<file path="src/rtl/fft_ctrl_if.sv">
// -----------------------------------------------------------------------------
// fft_ctrl_if
// Handshake and RAM/ROM addressing bundle between the radix-2 FFT sequencer
// and the datapath it drives (dual-port sample RAM, twiddle ROM, butterfly).
//
//   start      : begin a transform (sampled by the sequencer only when idle)
//   busy       : transform in progress
//   done       : one-cycle pulse after the final write has been issued
//   rd_en      : sample RAM read enable (both ports) / twiddle ROM enable
//   rd_addr_a/b: butterfly top / bottom read addresses
//   tw_addr    : twiddle ROM address, aligned with rd_en
//   wr_en      : sample RAM write enable (both ports)
//   wr_addr_a/b: butterfly top / bottom write-back addresses
//   stage      : current stage index
//
// Modports: master = the sequencer, slave = the datapath / start requester.
// -----------------------------------------------------------------------------
interface fft_ctrl_if #(
    parameter int LOG2N = 4
);
    localparam int AW = LOG2N;
    localparam int TW = LOG2N - 1;
    localparam int SW = (LOG2N > 2) ? $clog2(LOG2N) : 1;

    logic          start;
    logic          busy;
    logic          done;
    logic          rd_en;
    logic [AW-1:0] rd_addr_a;
    logic [AW-1:0] rd_addr_b;
    logic [TW-1:0] tw_addr;
    logic          wr_en;
    logic [AW-1:0] wr_addr_a;
    logic [AW-1:0] wr_addr_b;
    logic [SW-1:0] stage;

    modport master (
        input  start,
        output busy, done, rd_en, rd_addr_a, rd_addr_b, tw_addr,
        output wr_en, wr_addr_a, wr_addr_b, stage
    );

    modport slave (
        output start,
        input  busy, done, rd_en, rd_addr_a, rd_addr_b, tw_addr,
        input  wr_en, wr_addr_a, wr_addr_b, stage
    );
endinterface

</file>
<file path="src/rtl/fft_ctrl.sv">
// -----------------------------------------------------------------------------
// fft_ctrl
// Sequencer for an in-place radix-2 decimation-in-time FFT. Samples are
// expected in bit-reversed order in the RAM; results end in natural order.
// One butterfly is issued per cycle; each stage is followed by a single
// bubble cycle (DRAIN) so the stage's last write lands before the next
// stage's first read.
//
// Ports:
//   clk   : system clock, rising edge
//   reset : synchronous, active-high
//   bus   : fft_ctrl_if.master (start in; busy/done, RAM and ROM addressing,
//           write-back control and stage index out). All outputs registered.
// -----------------------------------------------------------------------------
module fft_ctrl #(
    parameter int LOG2N = 4
) (
    input  logic       clk,
    input  logic       reset,
    fft_ctrl_if.master bus
);
    localparam int N      = 1 << LOG2N;
    localparam int HALF_N = N / 2;
    localparam int AW     = LOG2N;
    localparam int TW     = LOG2N - 1;
    localparam int SW     = (LOG2N > 2) ? $clog2(LOG2N) : 1;
    localparam int JW     = LOG2N - 1;

    localparam logic [JW-1:0] J_LAST = JW'(HALF_N - 1);
    localparam logic [SW-1:0] S_LAST = SW'(LOG2N - 1);

    typedef enum logic [1:0] {
        S_IDLE,
        S_RUN,
        S_DRAIN,
        S_DONE
    } state_t;

    state_t        r_state;
    state_t        w_nxt_state;
    logic [JW-1:0] r_j;
    logic [JW-1:0] w_nxt_j;
    logic [SW-1:0] r_stage;
    logic [SW-1:0] w_nxt_stage;

    logic          r_busy;
    logic          r_done;
    logic          r_rd_en;
    logic [AW-1:0] r_rd_addr_a;
    logic [AW-1:0] r_rd_addr_b;
    logic [TW-1:0] r_tw_addr;
    logic          r_wr_en;
    logic [AW-1:0] r_wr_addr_a;
    logic [AW-1:0] r_wr_addr_b;

    logic [AW-1:0] w_rd_addr_a;
    logic [AW-1:0] w_rd_addr_b;
    logic [TW-1:0] w_tw_addr;

    // Top input of butterfly j in stage s: the group index (j >> s) selects a
    // block of 2*half samples, the low s bits select the position inside it.
    function automatic logic [AW-1:0] f_addr_a(input logic [JW-1:0] j,
                                               input logic [SW-1:0] s);
        logic [AW-1:0] jj;
        logic [AW-1:0] mask;
        jj   = {1'b0, j};
        mask = (AW'(1) << s) - AW'(1);
        return ((jj >> s) << (int'(s) + 1)) | (jj & mask);
    endfunction

    function automatic logic [AW-1:0] f_half(input logic [SW-1:0] s);
        return AW'(1) << s;
    endfunction

    // Twiddle exponent scaled so that stage s strides the N/2-entry table
    // in steps of N/(2*half).
    function automatic logic [TW-1:0] f_tw(input logic [JW-1:0] j,
                                           input logic [SW-1:0] s);
        logic [AW-1:0] jj;
        logic [AW-1:0] mask;
        logic [AW-1:0] sh;
        jj   = {1'b0, j};
        mask = (AW'(1) << s) - AW'(1);
        sh   = (jj & mask) << (LOG2N - 1 - int'(s));
        return sh[TW-1:0];
    endfunction

    // Addresses are computed from the next j/stage so they register
    // together with rd_en.
    assign w_rd_addr_a = f_addr_a(w_nxt_j, w_nxt_stage);
    assign w_rd_addr_b = w_rd_addr_a + f_half(w_nxt_stage);
    assign w_tw_addr   = f_tw(w_nxt_j, w_nxt_stage);

    always_ff @(posedge clk) begin
        if (reset) begin
            r_state <= S_IDLE;
            r_j     <= '0;
            r_stage <= '0;
        end else begin
            r_state <= w_nxt_state;
            r_j     <= w_nxt_j;
            r_stage <= w_nxt_stage;
        end
    end

    always_comb begin
        w_nxt_state = r_state;
        w_nxt_j     = r_j;
        w_nxt_stage = r_stage;
        case (r_state)
            S_IDLE: begin
                if (bus.start) begin
                    w_nxt_state = S_RUN;
                    w_nxt_j     = '0;
                    w_nxt_stage = '0;
                end
            end
            S_RUN: begin
                if (r_j == J_LAST) begin
                    w_nxt_state = S_DRAIN;
                end else begin
                    w_nxt_j = r_j + 1'b1;
                end
            end
            S_DRAIN: begin
                if (r_stage == S_LAST) begin
                    w_nxt_state = S_DONE;
                end else begin
                    w_nxt_state = S_RUN;
                    w_nxt_stage = r_stage + 1'b1;
                    w_nxt_j     = '0;
                end
            end
            S_DONE: begin
                w_nxt_state = S_IDLE;
                w_nxt_stage = '0;
                w_nxt_j     = '0;
            end
            default: begin
                w_nxt_state = S_IDLE;
            end
        endcase
    end

    // Output registers; write side trails the read side by exactly one cycle
    // to match the synchronous RAM/ROM read latency.
    always_ff @(posedge clk) begin
        if (reset) begin
            r_busy      <= 1'b0;
            r_done      <= 1'b0;
            r_rd_en     <= 1'b0;
            r_rd_addr_a <= '0;
            r_rd_addr_b <= '0;
            r_tw_addr   <= '0;
            r_wr_en     <= 1'b0;
            r_wr_addr_a <= '0;
            r_wr_addr_b <= '0;
        end else begin
            r_busy  <= (w_nxt_state == S_RUN) || (w_nxt_state == S_DRAIN);
            r_done  <= (w_nxt_state == S_DONE);
            r_rd_en <= (w_nxt_state == S_RUN);
            if (w_nxt_state == S_RUN) begin
                r_rd_addr_a <= w_rd_addr_a;
                r_rd_addr_b <= w_rd_addr_b;
                r_tw_addr   <= w_tw_addr;
            end
            r_wr_en <= r_rd_en;
            if (r_rd_en) begin
                r_wr_addr_a <= r_rd_addr_a;
                r_wr_addr_b <= r_rd_addr_b;
            end
        end
    end

    assign bus.busy      = r_busy;
    assign bus.done      = r_done;
    assign bus.rd_en     = r_rd_en;
    assign bus.rd_addr_a = r_rd_addr_a;
    assign bus.rd_addr_b = r_rd_addr_b;
    assign bus.tw_addr   = r_tw_addr;
    assign bus.wr_en     = r_wr_en;
    assign bus.wr_addr_a = r_wr_addr_a;
    assign bus.wr_addr_b = r_wr_addr_b;
    assign bus.stage     = r_stage;
endmodule

</file>
<file path="src/flat_wrapper.sv">
// flat-port wrapper written by rule: the top's interface ports become plain ports
module fft_ctrl_flat 
#(
    parameter int LOG2N = 4
)
  (clk, reset, bus_start, bus_busy, bus_done, bus_rd_en, bus_rd_addr_a, bus_rd_addr_b, bus_tw_addr, bus_wr_en, bus_wr_addr_a, bus_wr_addr_b, bus_stage);
  fft_ctrl_if #(.LOG2N(LOG2N)) bus_i ();
  input  logic clk;
  input  logic reset;
  input wire logic [$bits(bus_i.start)-1:0] bus_start;
  output wire logic [$bits(bus_i.busy)-1:0] bus_busy;
  output wire logic [$bits(bus_i.done)-1:0] bus_done;
  output wire logic [$bits(bus_i.rd_en)-1:0] bus_rd_en;
  output wire logic [$bits(bus_i.rd_addr_a)-1:0] bus_rd_addr_a;
  output wire logic [$bits(bus_i.rd_addr_b)-1:0] bus_rd_addr_b;
  output wire logic [$bits(bus_i.tw_addr)-1:0] bus_tw_addr;
  output wire logic [$bits(bus_i.wr_en)-1:0] bus_wr_en;
  output wire logic [$bits(bus_i.wr_addr_a)-1:0] bus_wr_addr_a;
  output wire logic [$bits(bus_i.wr_addr_b)-1:0] bus_wr_addr_b;
  output wire logic [$bits(bus_i.stage)-1:0] bus_stage;
  assign bus_i.start = bus_start;
  assign bus_busy = bus_i.busy;
  assign bus_done = bus_i.done;
  assign bus_rd_en = bus_i.rd_en;
  assign bus_rd_addr_a = bus_i.rd_addr_a;
  assign bus_rd_addr_b = bus_i.rd_addr_b;
  assign bus_tw_addr = bus_i.tw_addr;
  assign bus_wr_en = bus_i.wr_en;
  assign bus_wr_addr_a = bus_i.wr_addr_a;
  assign bus_wr_addr_b = bus_i.wr_addr_b;
  assign bus_stage = bus_i.stage;
  fft_ctrl #(.LOG2N(LOG2N)) u_core (.clk(clk), .reset(reset), .bus(bus_i));
endmodule
</file>
<file path="config.mk">
export PLATFORM = asap7
export DESIGN_NAME = fft_ctrl_flat
export DESIGN_NICKNAME = d
export VERILOG_FILES = /design/src/rtl/fft_ctrl_if.sv /design/src/rtl/fft_ctrl.sv /design/src/flat_wrapper.sv
export SDC_FILE = /design/constraint.sdc
export NUM_CORES = 1
export LEC_CHECK = 0
export ABC_AREA = 1
export BUFFER_PORTS_ARGS = -buffer_cell BUFx3_ASAP7_75t_R
export CAP_MARGIN = 25
export CORE_ASPECT_RATIO = 0.8
export CORE_UTILIZATION = 28
export CORNER = BC
export DETAILED_ROUTE_END_ITERATION = 6
export GPL_ROUTABILITY_DRIVEN = 0
export PLACE_DENSITY = 0.47
export SLEW_MARGIN = 20
export SYNTH_ARGS = -nofsm -noshare
export SYNTH_HDL_FRONTEND = slang
export SYNTH_SLANG_ARGS = --single-unit
</file>
<file path="constraint.sdc">
# times in ps, capacitances in fF
create_clock -name clk -period 420 [get_ports clk]
set_input_delay 42 -clock clk [delete_from_list [all_inputs] [get_ports clk]]
set_output_delay 42 -clock clk [all_outputs]
set_load 2 [all_outputs]
</file>
# --- After elaboration in Yosys (flattened, before gate mapping) ---
# Cells that the tools add are included.
totals:
  regBits: 30
op_classes:
  add_sub_neg: 6
  eq_ne: 8
  n_shift: 4
  n_mux: 11
  bitwise_logic: 2
  reduce_logical: 2
ops:
  columns: ["op", "count"]
  rows:
  - ["left shift 4 x 32 -> 3 bit", 1]
  - ["left shift 4 x 32 -> 4 bit", 1]
  - ["one-hot mux 3 bit (4 select lines)", 1]
  - ["equality test 2 bit, second input constant", 5]
  - ["two-way mux 2 bit", 5]
  - ["two-way mux 3 bit", 3]
  - ["one-hot mux 2 bit (4 select lines)", 1]
  - ["one-hot mux 2 bit (3 select lines)", 1]
  - ["adder 4 bit", 1]
  - ["bitwise AND 3 x 4 -> 4 bit", 1]
  - ["equality test 2 x 1 -> 1 bit, second input constant", 2]
  - ["OR 4 bit", 1]
  - ["left shift 1 x 2 -> 4 bit, first input constant", 1]
  - [">> shifter 3 x 2 -> 4 bit", 1]
  - ["subtractor 4 x 2 -> 4 bit, second input constant", 1]
  - ["adder 2 x 1 -> 3 bit, second input constant", 1]
  - ["adder 3 x 1 -> 3 bit, second input constant", 1]
  - ["equality test 3 bit, second input constant", 1]
  - ["subtractor 2 x 2 -> 3 bit, first input constant", 1]
  - ["adder 2 x 1 -> 2 bit, second input constant", 1]
  - ["logical NOT 2 bit", 1]
  - ["logical OR 1 bit", 1]

# --- Logic depth before layout (Yosys ltp) ---
# Gate-level depths: netlist (run 1).
depth:
  ltp_word: 8
  ltp_mapped: 10
  ltp_nobuf: 9

# --- Least setup slack after synthesis (run 1) ---
# No wires, ideal clock.
synth_timing:
  path_kind: "reg2reg"
  from: "register u_core.r_state[0]"
  to: "register u_core.r_rd_addr_b[2], in the netlist u_core.bus.rd_addr_b[2]"
  arrival_ps: 161.5
  slack_ps: 243.6
  path_stages_with_launch: 10
  path_buffers: 2
  synth_period_minus_slack_ps: 176.4
  path_cell_list: "DFFHQNx1 BUFx6f INVx6 NOR2x2 NAND2x2 OAI21x1 NOR2x2 BUFx6f AND2x2 AOI21x1"
synth_between:
  elab_chain_cells: 7
synth_lines:
  columns: ["element", "line_no", "source"]
  rows:
  - ["start: declaration", "fft_ctrl.sv:39", "state_t r_state;"]
  - ["start signal: assignment", "fft_ctrl.sv:100", "r_state <= w_nxt_state;"]
  - ["equality test 2 bit / logical NOT 2 bit (equally long branches)", "fft_ctrl.sv:110", "case (r_state)"]
  - ["one-hot mux 2 bit (3 select lines)", "fft_ctrl.sv:110", null]
  - ["left shift 1 x 2 -> 4 bit", "fft_ctrl.sv:67, fft_ctrl.sv:72", null]
  - ["subtractor 4 x 2 -> 4 bit", "fft_ctrl.sv:67", "mask = (AW'(1) << s) - AW'(1);"]
  - ["bitwise AND 3 x 4 -> 4 bit", "fft_ctrl.sv:68", "return ((jj >> s) << (int'(s) + 1)) | (jj & mask);"]
  - ["OR 4 bit", "fft_ctrl.sv:68", null]
  - ["adder 4 bit", "fft_ctrl.sv:91", "assign w_rd_addr_b = w_rd_addr_a + f_half(w_nxt_stage);"]
  - ["end signal: assignment", "fft_ctrl.sv:164", "r_rd_addr_b <= w_rd_addr_b;"]
  - ["end: declaration", "fft_ctrl.sv:50", "logic [AW-1:0] r_rd_addr_b;"]
# Several ways; a longest one is shown, not always the timed one.
# A chain may end at the register's enable or synchronous reset.

# --- Final worst setup path (run 1) ---
layout_timing:
  from: "register u_core.r_state[0]"
  to: "register u_core.r_rd_addr_a[3], in the netlist u_core.bus.rd_addr_a[3]"
layout_between:
  elab_chain_cells: 6
layout_lines:
  columns: ["element", "line_no", "source"]
  rows:
  - ["equality test 2 bit / logical NOT 2 bit (equally long branches)", "fft_ctrl.sv:110", null]
  - ["one-hot mux 2 bit (3 select lines)", "fft_ctrl.sv:110", null]
  - ["left shift 1 x 2 -> 4 bit", "fft_ctrl.sv:67", null]
  - ["subtractor 4 x 2 -> 4 bit", "fft_ctrl.sv:67", null]
  - ["bitwise AND 3 x 4 -> 4 bit", "fft_ctrl.sv:68", null]
  - ["OR 4 bit", "fft_ctrl.sv:68", null]
  - ["end signal: assignment", "fft_ctrl.sv:163", "r_rd_addr_a <= w_rd_addr_a;"]
  - ["end: declaration", "fft_ctrl.sv:49", "logic [AW-1:0] r_rd_addr_a;"]
# Several ways; a longest one is shown, not always the timed one.

==> results_tabular.tex, run 1 <==
\begin{tabular}{lr}
\hline
Metric & Value \\
\hline
\multicolumn{2}{l}{\textbf{Clock network}} \\
\quad Clk root buf & BUFx2 \\
\quad Number of buffers created by CTS & 5 \\
\quad Clock insertion delay at the later pin of the skew report & 37 ps \\
\quad Clock tree from TritonCTS & done \\
\quad Sink count of the clock tree & 30 \\
\quad Post-cts gate resize count & 0 \\
\quad Clock edge transition at the registers on the reported setup and hold paths & 22 ps \\
\quad Buffer levels on the longest clock path & 2 \\
\quad Number of levels the H-tree was split into & 2 \\
\quad Number of buffers inserted to repair setup after CTS & 0 \\
\quad Quantity of hold-fixing buffers added after cts & 0 \\
\multicolumn{2}{l}{\textbf{Synth}} \\
\quad Number of distinct library cells after synthesis & 20 \\
\quad Top post-synthesis cells by count & 36 x INVx1, 31 x NOR2x1, 30 x DFFHQNx1 \\
\quad Most common cell in the synthesized netlist & INVx1 \\
\quad Top cells by area in the synthesized netlist & DFFHQNx1 38\%, NOR2x1 12\%, OAI21x1 9.1\%, NAND2x1 7.2\%, OA21x2 7.1\% \\
\quad Number of warnings issued by yosys & 1 \\
\quad Syn avg cell area & 0.121 um\^{}2 \\
\quad Leading register cell type out of synthesis & DFFHQNx1 \\
\quad Net count after synthesis & 194 \\
\quad Share of synthesized area occupied by flip-flops and latches & 37.9\% \\
\quad Area fraction of the dominant cell type after synthesis & 37.9\% \\
\quad Post-Syn Area & 23.1 um\^{}2 \\
\quad Cell type contributing the most total cell area after synthesis & DFFHQNx1 \\
\quad Synthesized instance count & 191 \\
\quad Share of flip-flops with an asynchronous set or reset after synthesis & 0\% \\
\quad Number of synthesized register bits & 30 \\
\multicolumn{2}{l}{\textbf{Critical path}} \\
\quad Cell Chain, Critical Path & INVx6 > NOR2x2 > NAND2x2 > OAI21x1 > NOR2x2 > INVx1 > NAND2x1 > OAI21x1 \\
\quad Startpoint Class & flop \\
\quad Crit. Startpoint & u\_core.r\_state[0] \\
\quad Buffers and inverters on the worst path & 2 \\
\quad Required time of the critical path & 447 ps \\
\quad Critical-path maximum fanout & 15 \\
\quad Cell type of the slowest stage on the worst timing path & DFFHQNx1 \\
\quad Family of cells with the greatest summed delay on the critical path & simple AND/OR/NAND/NOR gates \\
\quad Worst endpoint data arrival time & 248 ps \\
\quad CP Capture Type & flop \\
\quad Stage delay of the slowest cell on the critical path & 64 ps \\
\quad RR Startpoint & u\_core.r\_state[0] \\
\quad Worst Path Class, Setup & reg2reg \\
\multicolumn{2}{l}{\textbf{Timing}} \\
\quad Part of the cycle the worst path needs & 52.7\% \\
\quad Slew headroom & 56.8\% \\
\quad Final hold violation count & 0 \\
\quad Setup tns final & 0 ps \\
\quad RSZ-0062 raised after global routing & false \\
\quad Final count of pins violating max slew & 0 \\
\quad Slew at the pin closest to its max-slew limit & 138 ps \\
\quad Maximum operating frequency & 4520 MHz \\
\quad Worst clock skew & 3.10 ps \\
\quad Post-layout min period & 221 ps \\
\quad Final setup vio count & 0 \\
\multicolumn{2}{l}{\textbf{Global route}} \\
\quad Remaining global-route overflow & 0 \\
\quad Via count of the first global-routing pass & 1,411 \\
\quad Pin count of the biggest net entering global routing & 20 \\
\quad Overall global routing resource usage & 4.23\% \\
\quad First-pass GRT wire length & 649 um \\
\multicolumn{2}{l}{\textbf{Pwr}} \\
\quad Leakage dissipation & 15.4 nW \\
\quad Maximum vdd ir drop & 1.77 mV \\
\quad PD cells & 8550 mW/mm\^{}2 \\
\multicolumn{2}{l}{\textbf{Floorplan}} \\
\quad Starting Density & 29.2\% \\
\quad Horiz. Die Dim & 12.2 um \\
\quad Count of boundary I/O pins & 28 \\
\quad Placement Rows & 29 \\
\quad Die H & 10.1 um \\
\quad Area of the placeable core & 79.1 um\^{}2 \\
\quad Die footprint & 123 um\^{}2 \\
\multicolumn{2}{l}{\textbf{Placement}} \\
\quad Number of port buffers & 27 \\
\quad Dpl hpwl & 310 um \\
\quad Cells after DPL & 268 \\
\quad Instance area after placement & 26.3 um\^{}2 \\
\multicolumn{2}{l}{\textbf{Finish}} \\
\quad Final non-filler cell area & 26.9 um\^{}2 \\
\quad Final Util & 34.0\% \\
\quad Antenna diode instance count & 0 \\
\quad Fraction of final layout cells sized beyond drive strength 1 & 27.6\% \\
\quad FILL cells & 423 \\
\quad Number of standard cells in the layout, taps in and fillers out & 275 \\
\quad NumNets Final & 220 \\
\quad Layout-stage area growth over the synthesis result & 16.3\% \\
\multicolumn{2}{l}{\textbf{Min path}} \\
\quad Worst hold-check path type & in2reg \\
\quad Startpoint of the worst hold path & reset \\
\multicolumn{2}{l}{\textbf{Outcome}} \\
\quad Run status & finished clean \\
\multicolumn{2}{l}{\textbf{Route}} \\
\quad Post-DR vias/cell & 5.28 \\
\quad Detailed-route wire length per cell & 1.43 um \\
\quad Number of nets with antenna violations after routing & 0 \\
\quad Drt first-iter violations & 20 \\
\quad Post-Route WL & 392 um \\
\quad Detailed-route DRC error count & 0 \\
\quad Total vias in the final route & 1,453 \\
\quad DR pass1 iterations & 2 \\
\multicolumn{2}{l}{\textbf{Run}} \\
\quad Max Cap Violations & 0 \\
\hline
\end{tabular}
-- routing by layer --
metal | vias up | GRT usage [%] | part of all wire [%] | routed length [um]
M4 | 20 | 1.91 | 5.6 | 22
M7 | - | 0 | 0 | 0
M3 | 38 | 6.51 | 38 | 149
M1 | 636 | - | - | -
M5 | 0 | 1.74 | 3.6 | 14
M2 | 759 | 10.7 | 53 | 207
M6 | 0 | 0 | 0 | 0
-- layout make-up --
cell class | instances | area [um^2] | share of cell area, %
multi-input cells | 115 | 11.8 | 43.8
flip-flops and latches | 30 | 8.75 | 32.6
repair buffers | 27 | 2.36 | 8.79
inverters | 38 | 1.75 | 6.51
well taps | 58 | 1.69 | 6.29
clock buffers | 6 | 0.481 | 1.79
clock inverters | 1 | 0.0729 | 0.271
-- metrics by stage --
stage	setup slack, ps	power [mW]	hold WS (ps)
after floorplan	244	0.162	34.0
after global placement	198	0.173	35.1
after detailed placement	195	0.173	35.0
after CTS	198	0.232	20.3
after global routing	190	0.237	20.1
final	199	0.230	20.4
-- kinds of logic (layout without fill, tap and decap cells) --
logic type / Yosys count / count (layout) / synth area share, %
compound gates: 51 / 51 / 25.0
simple gates: 64 / 64 / 25.9
flops: 30 / 30 / 37.9
buf+inv: 46 / 72 / 11.2
-- cells in the final DEF (no fill, tap or decap), types with 2 or more instances in the layout --
cell,count
DFFHQNx1,30
NOR2x1,31
AO21x1,2
OAI21x1,18
AOI21x1,13
BUFx3,27
NOR2x2,2
INVx1,36
BUFx2,5
AND3x1,3
NAND2x1,19
AOI211x1,2
NAND3x1,2
AND2x2,5
OA21x2,16
-- flip-flops by register name (all words and copies together), names as in the netlist --
| signal | flops |
|---|---|
| u_core.r_state | 2 |
| u_core.bus.wr_addr_b | 4 |
| u_core.bus.stage | 2 |
| u_core.bus.wr_addr_a | 4 |
| u_core.bus.busy | 1 |
| u_core.bus.wr_en | 1 |
| u_core.bus.done | 1 |
| u_core.bus.rd_addr_b | 4 |
| u_core.r_j | 3 |
| u_core.bus.rd_addr_a | 4 |
| u_core.bus.tw_addr | 3 |
| u_core.bus.rd_en | 1 |
-- power by group --
group,total [mW],switching [mW],internal [mW]
Clock,0.0618,0.0388,0.0231
Sequential,0.120,0.00390,0.116
Combinational,0.0483,0.0275,0.0207
-- worst paths after layout --
check	slack, ps	depth (start not counted)	to
worst max-delay path	199	8	u_core.bus.rd_addr_a[3]
worst max register to register	199	8	u_core.bus.rd_addr_a[3]
worst min register to register	35	1	u_core.bus.rd_addr_a[0]
worst min-delay path	20	2	u_core.bus.stage[1]
Power figures use the tool's default switching activity.
==> run 2: changes to the inputs <==
Clock period 420 ps to 210 ps, I/O delays scaled along.
==> run 2 against run 1 <==
Core utilization increased by 0.85 points. Wire length is 3.6% higher. Total power increased by 98%. Global-route usage increased by 0.13 points. Clock skew down 0.64 ps. Clock power grew 88%. Sequential share of layout area decreased by 0.79 points. Non-clock buffer count increased by 8. Via count increased by 4.7%. Final cell count grew 2.5%. Highest routed layer unchanged.
==> results_tabular.tex, run 2 (same netlist as run 1, synthesis figures left out) <==
\begin{tabular}{lr}
\hline
Metric & Value \\
\hline
\multicolumn{2}{l}{\textbf{Outcome}} \\
\quad Run status & finished clean \\
\multicolumn{2}{l}{\textbf{Placement}} \\
\quad Number of port buffers & 27 \\
\quad Minimum setup slack after placement & 12.6 ps \\
\quad Dpl hpwl & 322 um \\
\quad Instance area after placement & 27.0 um\^{}2 \\
\quad Cells after DPL & 275 \\
\multicolumn{2}{l}{\textbf{Route}} \\
\quad Total vias in the final route & 1,521 \\
\quad Detailed-route DRC error count & 0 \\
\quad Post-DR vias/cell & 5.39 \\
\quad DR pass1 iterations & 2 \\
\quad Post-Route WL & 406 um \\
\quad Drt first-iter violations & 14 \\
\quad Detailed-route wire length per cell & 1.44 um \\
\quad Number of nets with antenna violations after routing & 0 \\
\multicolumn{2}{l}{\textbf{Timing}} \\
\quad Final setup vio count & 0 \\
\quad Part of the cycle the worst path needs & 93.7\% \\
\quad Final count of pins violating max slew & 0 \\
\quad Slew at the pin closest to its max-slew limit & 61.2 ps \\
\quad Worst path setup slack after routing & 13.2 ps \\
\quad Final hold violation count & 0 \\
\quad WHS & 12.4 ps \\
\quad Slew headroom & 80.9\% \\
\quad Post-layout min period & 197 ps \\
\quad Maximum operating frequency & 5080 MHz \\
\quad Worst clock skew & 2.45 ps \\
\quad Setup tns final & 0 ps \\
\quad RSZ-0062 raised after global routing & false \\
\multicolumn{2}{l}{\textbf{Pwr}} \\
\quad Leakage dissipation & 16.3 nW \\
\quad Int Pwr & 319 uW \\
\quad Proportion of power drawn by flip-flops and latches & 51.9\% \\
\quad Clk network pwr share & 25.5\% \\
\quad Pwr Total & 456 uW \\
\quad Fraction of power consumed by combinational cells & 22.6\% \\
\quad Maximum vdd ir drop & 3.85 mV \\
\quad Switch share & 30.0\% \\
\quad Net Switching & 137 uW \\
\quad PD cells & 16,500 mW/mm\^{}2 \\
\multicolumn{2}{l}{\textbf{Floorplan}} \\
\quad Die footprint & 123 um\^{}2 \\
\quad Die H & 10.1 um \\
\quad Area of the placeable core & 79.1 um\^{}2 \\
\quad Count of boundary I/O pins & 28 \\
\quad Starting Density & 29.2\% \\
\quad Horiz. Die Dim & 12.2 um \\
\quad Placement Rows & 29 \\
\multicolumn{2}{l}{\textbf{Finish}} \\
\quad Antenna diode instance count & 0 \\
\quad Number of standard cells in the layout, taps in and fillers out & 282 \\
\quad Final non-filler cell area & 27.5 um\^{}2 \\
\quad Top library cells by usage in the layout, fill and taps aside & 36 x INVx1, 33 x BUFx3, 31 x NOR2x1, 30 x DFFHQNx1, 19 x NAND2x1 \\
\quad Fraction of final layout cells sized beyond drive strength 1 & 29.9\% \\
\quad Most frequent standard cell in the layout excluding fill and tap cells & INVx1 \\
\quad Final Util & 34.8\% \\
\quad NumNets Final & 228 \\
\quad Layout-stage area growth over the synthesis result & 19.3\% \\
\multicolumn{2}{l}{\textbf{Min path}} \\
\quad WHS Endpoint & u\_core.bus.wr\_en \\
\quad Worst hold-check path type & in2reg \\
\quad Count of cells along the worst hold path & 3 \\
\quad Startpoint of the worst hold path & reset \\
\multicolumn{2}{l}{\textbf{Critical path}} \\
\quad Worst endpoint data arrival time & 224 ps \\
\quad Startpoint Class & flop \\
\quad Number of cells on the worst reg-to-reg path & 7 \\
\quad Cell Chain, Critical Path & NOR2x2 > NAND2x2 > OAI21x1 > NOR2x2 > BUFx6f > OAI21x1 > AOI21x1 \\
\quad Worst Path Class, Setup & reg2reg \\
\quad CP Capture Type & flop \\
\quad RR Startpoint & u\_core.r\_state[1] \\
\quad Endpoint of the lowest-slack register-to-register path & u\_core.bus.tw\_addr[1] \\
\quad Stage delay of the slowest cell on the critical path & 64 ps \\
\quad Cell type of the slowest stage on the worst timing path & DFFHQNx1 \\
\quad Critical-path maximum fanout & 10 \\
\quad Required time of the critical path & 237 ps \\
\quad FF-to-FF setup slack & 13 ps \\
\multicolumn{2}{l}{\textbf{Global route}} \\
\quad Pin count of the biggest net entering global routing & 18 \\
\quad Overall global routing resource usage & 4.36\% \\
\quad First-pass GRT wire length & 674 um \\
\quad Remaining global-route overflow & 0 \\
\quad Via count of the first global-routing pass & 1,450 \\
\multicolumn{2}{l}{\textbf{Run}} \\
\quad Max Cap Violations & 0 \\
\multicolumn{2}{l}{\textbf{Clock network}} \\
\quad Buffer levels on the longest clock path & 2 \\
\quad Sink count of the clock tree & 30 \\
\quad Number of buffers created by CTS & 5 \\
\quad Clock tree from TritonCTS & done \\
\quad Number of levels the H-tree was split into & 2 \\
\quad Clock edge transition at the registers on the reported setup and hold paths & 21 ps \\
\quad Clk root buf & BUFx2 \\
\quad Number of buffers inserted to repair setup after CTS & 0 \\
\quad Clock insertion delay at the later pin of the skew report & 36 ps \\
\hline
\end{tabular}
-- run 2: cell count changes in the layout (fill, tap and decap cells not counted) --
cell | before | now
BUFx2 | 5 | 6
BUFx3 | 27 | 33
INVx3 | 1 | 0
BUFx6f | 0 | 1
-- run 2: how the worst max path moves through the flow --
stage	from	endpoint	slack [ps]	cells past startpoint
floorplan	u_core.r_state[0]	u_core.bus.rd_addr_b[2]	34	9
global placement	u_core.r_state[1]	u_core.bus.rd_addr_b[1]	14	8
detailed placement	u_core.r_state[1]	u_core.bus.tw_addr[1]	13	8
CTS	u_core.r_state[1]	u_core.bus.tw_addr[1]	12	7
global route	u_core.r_state[1]	u_core.bus.tw_addr[1]	4	7
finish	u_core.r_state[1]	u_core.bus.tw_addr[1]	13	7
-- run 2: area by class of cell --
cell class	count	area (um^2)
clock buffers	6	0.481
fillers	423	51.5
inverters	38	1.75
multi-input cells	115	11.8
flip-flops and latches	30	8.75
well taps	58	1.69
repair buffers	35	3.11
-- run 2: timing repair --
| action | 4_1_cts | 5_1_grt |
|---|---|---|
| hold endpoints to repair | 0 | 2 |
| gates resized for setup | 0 | 0 |
| hold buffers | 0 | 1 |
-- run 2: power by group through the flow --
| stage | clock [mW] | sequential, mW | combinational (mW) |
|---|---|---|---|
| global placement | 0 | 0.245 | 0.104 |
| CTS | 0.121 | 0.237 | 0.104 |
| global route | 0.127 | 0.237 | 0.108 |
| floorplan | 0 | 0.244 | 0.0795 |
| finish | 0.116 | 0.237 | 0.103 |
| detailed placement | 0 | 0.245 | 0.104 |
-- run 2: layer usage --
layer	track usage (%)	wire length [um]	vias to the layer above
M4	2.13	34	22
M6	0	0	0
M2	10.8	198	791
M3	6.95	160	57
M7	0	0	-
M1	-	-	651
M5	1.56	13	0
-- run 2: worst max-delay path: cells and delay by family, from the launching register on --
kind / cells / cell delay (ps)
buffers and inverters: 1 / 21
flip-flops: 1 / 64
AND/OR/NAND/NOR: 3 / 60
AO/OA/AOI/OAI: 3 / 40
==> run 3: changes to the inputs <==
Settings changed: CORE_UTILIZATION 28 to 25, PLACE_DENSITY 0.47 to 0.44.
==> run 3 against run 2 <==
Flip-flop and latch count is the same. Hold slack worse by 3.0 ps. Combinational power is essentially flat. Die area up 9.8%. Global-route usage decreased by 0.32 points. Critical path depth unchanged. Clock power up 28%. Worst setup slack improved by 0.82 ps. Via count down 4.0%. Sequential power about the same. Register-to-register slack about the same. Highest routed layer unchanged.
==> results_tabular.tex, run 3 (same netlist as run 1, synthesis figures left out) <==
\begin{tabular}{lr}
\hline
Metric & Value \\
\hline
\multicolumn{2}{l}{\textbf{Placement}} \\
\quad Dpl hpwl & 331 um \\
\quad Minimum setup slack after placement & 9.61 ps \\
\quad Number of port buffers & 27 \\
\multicolumn{2}{l}{\textbf{Critical path}} \\
\quad Worst Path Class, Setup & reg2reg \\
\quad Worst endpoint data arrival time & 235 ps \\
\quad Number of cells on the worst reg-to-reg path & 7 \\
\quad Critical-path maximum fanout & 10 \\
\quad FF-to-FF setup slack & 14 ps \\
\quad Required time of the critical path & 249 ps \\
\quad RR Startpoint & u\_core.r\_state[1] \\
\quad Cell type of the slowest stage on the worst timing path & DFFHQNx1 \\
\quad Cell Chain, Critical Path & NOR2x2 > NAND2x2 > OAI21x1 > NOR2x2 > BUFx6f > AND3x1 > NOR2x1 \\
\quad Endpoint of the lowest-slack register-to-register path & u\_core.bus.rd\_addr\_b[3] \\
\quad CP Capture Type & flop \\
\quad Dominant cell type by count on the critical path & NOR2x2 \\
\quad Stage delay of the slowest cell on the critical path & 63 ps \\
\quad Startpoint Class & flop \\
\multicolumn{2}{l}{\textbf{Global route}} \\
\quad Via count of the first global-routing pass & 1,435 \\
\quad Pin count of the biggest net entering global routing & 13 \\
\quad Remaining global-route overflow & 0 \\
\quad Overall global routing resource usage & 4.03\% \\
\quad First-pass GRT wire length & 680 um \\
\multicolumn{2}{l}{\textbf{Floorplan}} \\
\quad Die H & 10.6 um \\
\quad Count of boundary I/O pins & 28 \\
\quad Area of the placeable core & 89.5 um\^{}2 \\
\quad Horiz. Die Dim & 12.7 um \\
\quad Starting Density & 25.8\% \\
\quad Placement Rows & 31 \\
\quad Die footprint & 135 um\^{}2 \\
\multicolumn{2}{l}{\textbf{Clock network}} \\
\quad Buffer levels on the longest clock path & 2 \\
\quad Number of buffers inserted to repair setup after CTS & 0 \\
\quad Sink count of the clock tree & 30 \\
\quad Clk root buf & BUFx4 \\
\quad Clock insertion delay at the later pin of the skew report & 40 ps \\
\quad Clock tree from TritonCTS & done \\
\quad Clock edge transition at the registers on the reported setup and hold paths & 15 ps \\
\quad Number of levels the H-tree was split into & 2 \\
\quad Number of buffers created by CTS & 5 \\
\multicolumn{2}{l}{\textbf{Route}} \\
\quad Detailed-route wire length per cell & 1.43 um \\
\quad Detailed-route DRC error count & 0 \\
\quad Post-DR vias/cell & 5.07 \\
\quad Post-Route WL & 412 um \\
\quad Drt first-iter violations & 11 \\
\quad Number of nets with antenna violations after routing & 0 \\
\quad Total vias in the final route & 1,460 \\
\quad DR pass1 iterations & 3 \\
\multicolumn{2}{l}{\textbf{Timing}} \\
\quad Slew headroom & 80.6\% \\
\quad Final setup vio count & 0 \\
\quad Final count of pins violating max slew & 0 \\
\quad RSZ-0062 raised after global routing & false \\
\quad Part of the cycle the worst path needs & 93.3\% \\
\quad Final hold violation count & 0 \\
\quad WHS & 9.40 ps \\
\quad Worst clock skew & 1.95 ps \\
\quad Slew at the pin closest to its max-slew limit & 62.1 ps \\
\quad Setup tns final & 0 ps \\
\quad Worst path setup slack after routing & 14.0 ps \\
\quad Maximum operating frequency & 5100 MHz \\
\quad Post-layout min period & 196 ps \\
\multicolumn{2}{l}{\textbf{Pwr}} \\
\quad Pwr Total & 489 uW \\
\quad Maximum vdd ir drop & 4.03 mV \\
\quad PD cells & 17,500 mW/mm\^{}2 \\
\quad Leakage dissipation & 16.5 nW \\
\multicolumn{2}{l}{\textbf{Outcome}} \\
\quad Run status & finished clean \\
\multicolumn{2}{l}{\textbf{Finish}} \\
\quad Fraction of final layout cells sized beyond drive strength 1 & 30.5\% \\
\quad FILL cells & 457 \\
\quad Most frequent standard cell in the layout excluding fill and tap cells & INVx1 \\
\quad Top library cells by usage in the layout, fill and taps aside & 36 x INVx1, 32 x BUFx3, 31 x NOR2x1, 30 x DFFHQNx1, 19 x NAND2x1 \\
\quad NumNets Final & 228 \\
\quad Final Util & 31.2\% \\
\quad Layout-stage area growth over the synthesis result & 21.1\% \\
\quad Antenna diode instance count & 0 \\
\multicolumn{2}{l}{\textbf{Min path}} \\
\quad Count of cells along the worst hold path & 3 \\
\quad WHS Endpoint & u\_core.bus.stage[0] \\
\quad Worst hold-check path type & in2reg \\
\quad Startpoint of the worst hold path & reset \\
\multicolumn{2}{l}{\textbf{Run}} \\
\quad Max Cap Violations & 0 \\
\hline
\end{tabular}
## run 3: worst max path at each step
stage / cells past startpoint / startpoint / end / slack (ps)
after floorplan: 9 / u_core.r_state[0] / u_core.bus.rd_addr_b[2] / 34
after global placement: 7 / u_core.r_state[1] / u_core.bus.rd_addr_b[3] / 12
after detailed placement: 7 / u_core.r_state[1] / u_core.bus.rd_addr_b[3] / 10
after CTS: 7 / u_core.r_state[1] / u_core.bus.rd_addr_b[3] / 14
after global routing: 7 / u_core.r_state[1] / u_core.bus.rd_addr_b[3] / 6
final: 7 / u_core.r_state[1] / u_core.bus.rd_addr_b[3] / 14
## run 3: worst max-delay path: cells and delay by family (launching register included)
| family | cells | cell delay [ps] |
|---|---|---|
| DFF | 1 | 63 |
| buffers and inverters | 1 | 21 |
| and+or+nand+nor | 5 | 89 |
| AOI/OAI and AO/OA | 1 | 20 |
## run 3: timing repair
action / 4_1_cts / 5_1_grt
endpoints found under the hold margin: 5 / 0
resized for setup: 0 / 0
hold buffers: 1 / 0
## run 3: metrics by stage
step / cell area (um^2) / cells
after floorplan: 23.1 / 191
after global placement: 27.2 / 279
after detailed placement: 27.2 / 279
after CTS: 28.0 / 288
after global routing: 28.0 / 288
final: 28.0 / 288
## run 3: cell type report
cell class                      count  area [um^2]  area share [%]
Clock inverter                      1       0.0729           0.261
Inverter                           38         1.75            6.26
Timing Repair Buffer               35         3.16            11.3
Sequential cell                    30         8.75            31.3
Multi-Input combinational cell    115         11.8            42.1
Clock buffer                        7        0.656            2.35
Tap cell                           62         1.81            6.47
## run 3: metal layers
metal / track usage [%] / up-vias / wire length [um]
M7: 0 / - / 0
M6: 0 / 0 / 0
M5: 1.74 / 0 / 15
M4: 1.90 / 20 / 26
M3: 6.23 / 42 / 163
M2: 10.1 / 745 / 207
M1: - / 653 / -
## run 3: power by group
part / switching (mW) / internal [mW]
clock network: 0.0773 / 0.0715
logic: 0.0586 / 0.0441
registers: 0.00532 / 0.233
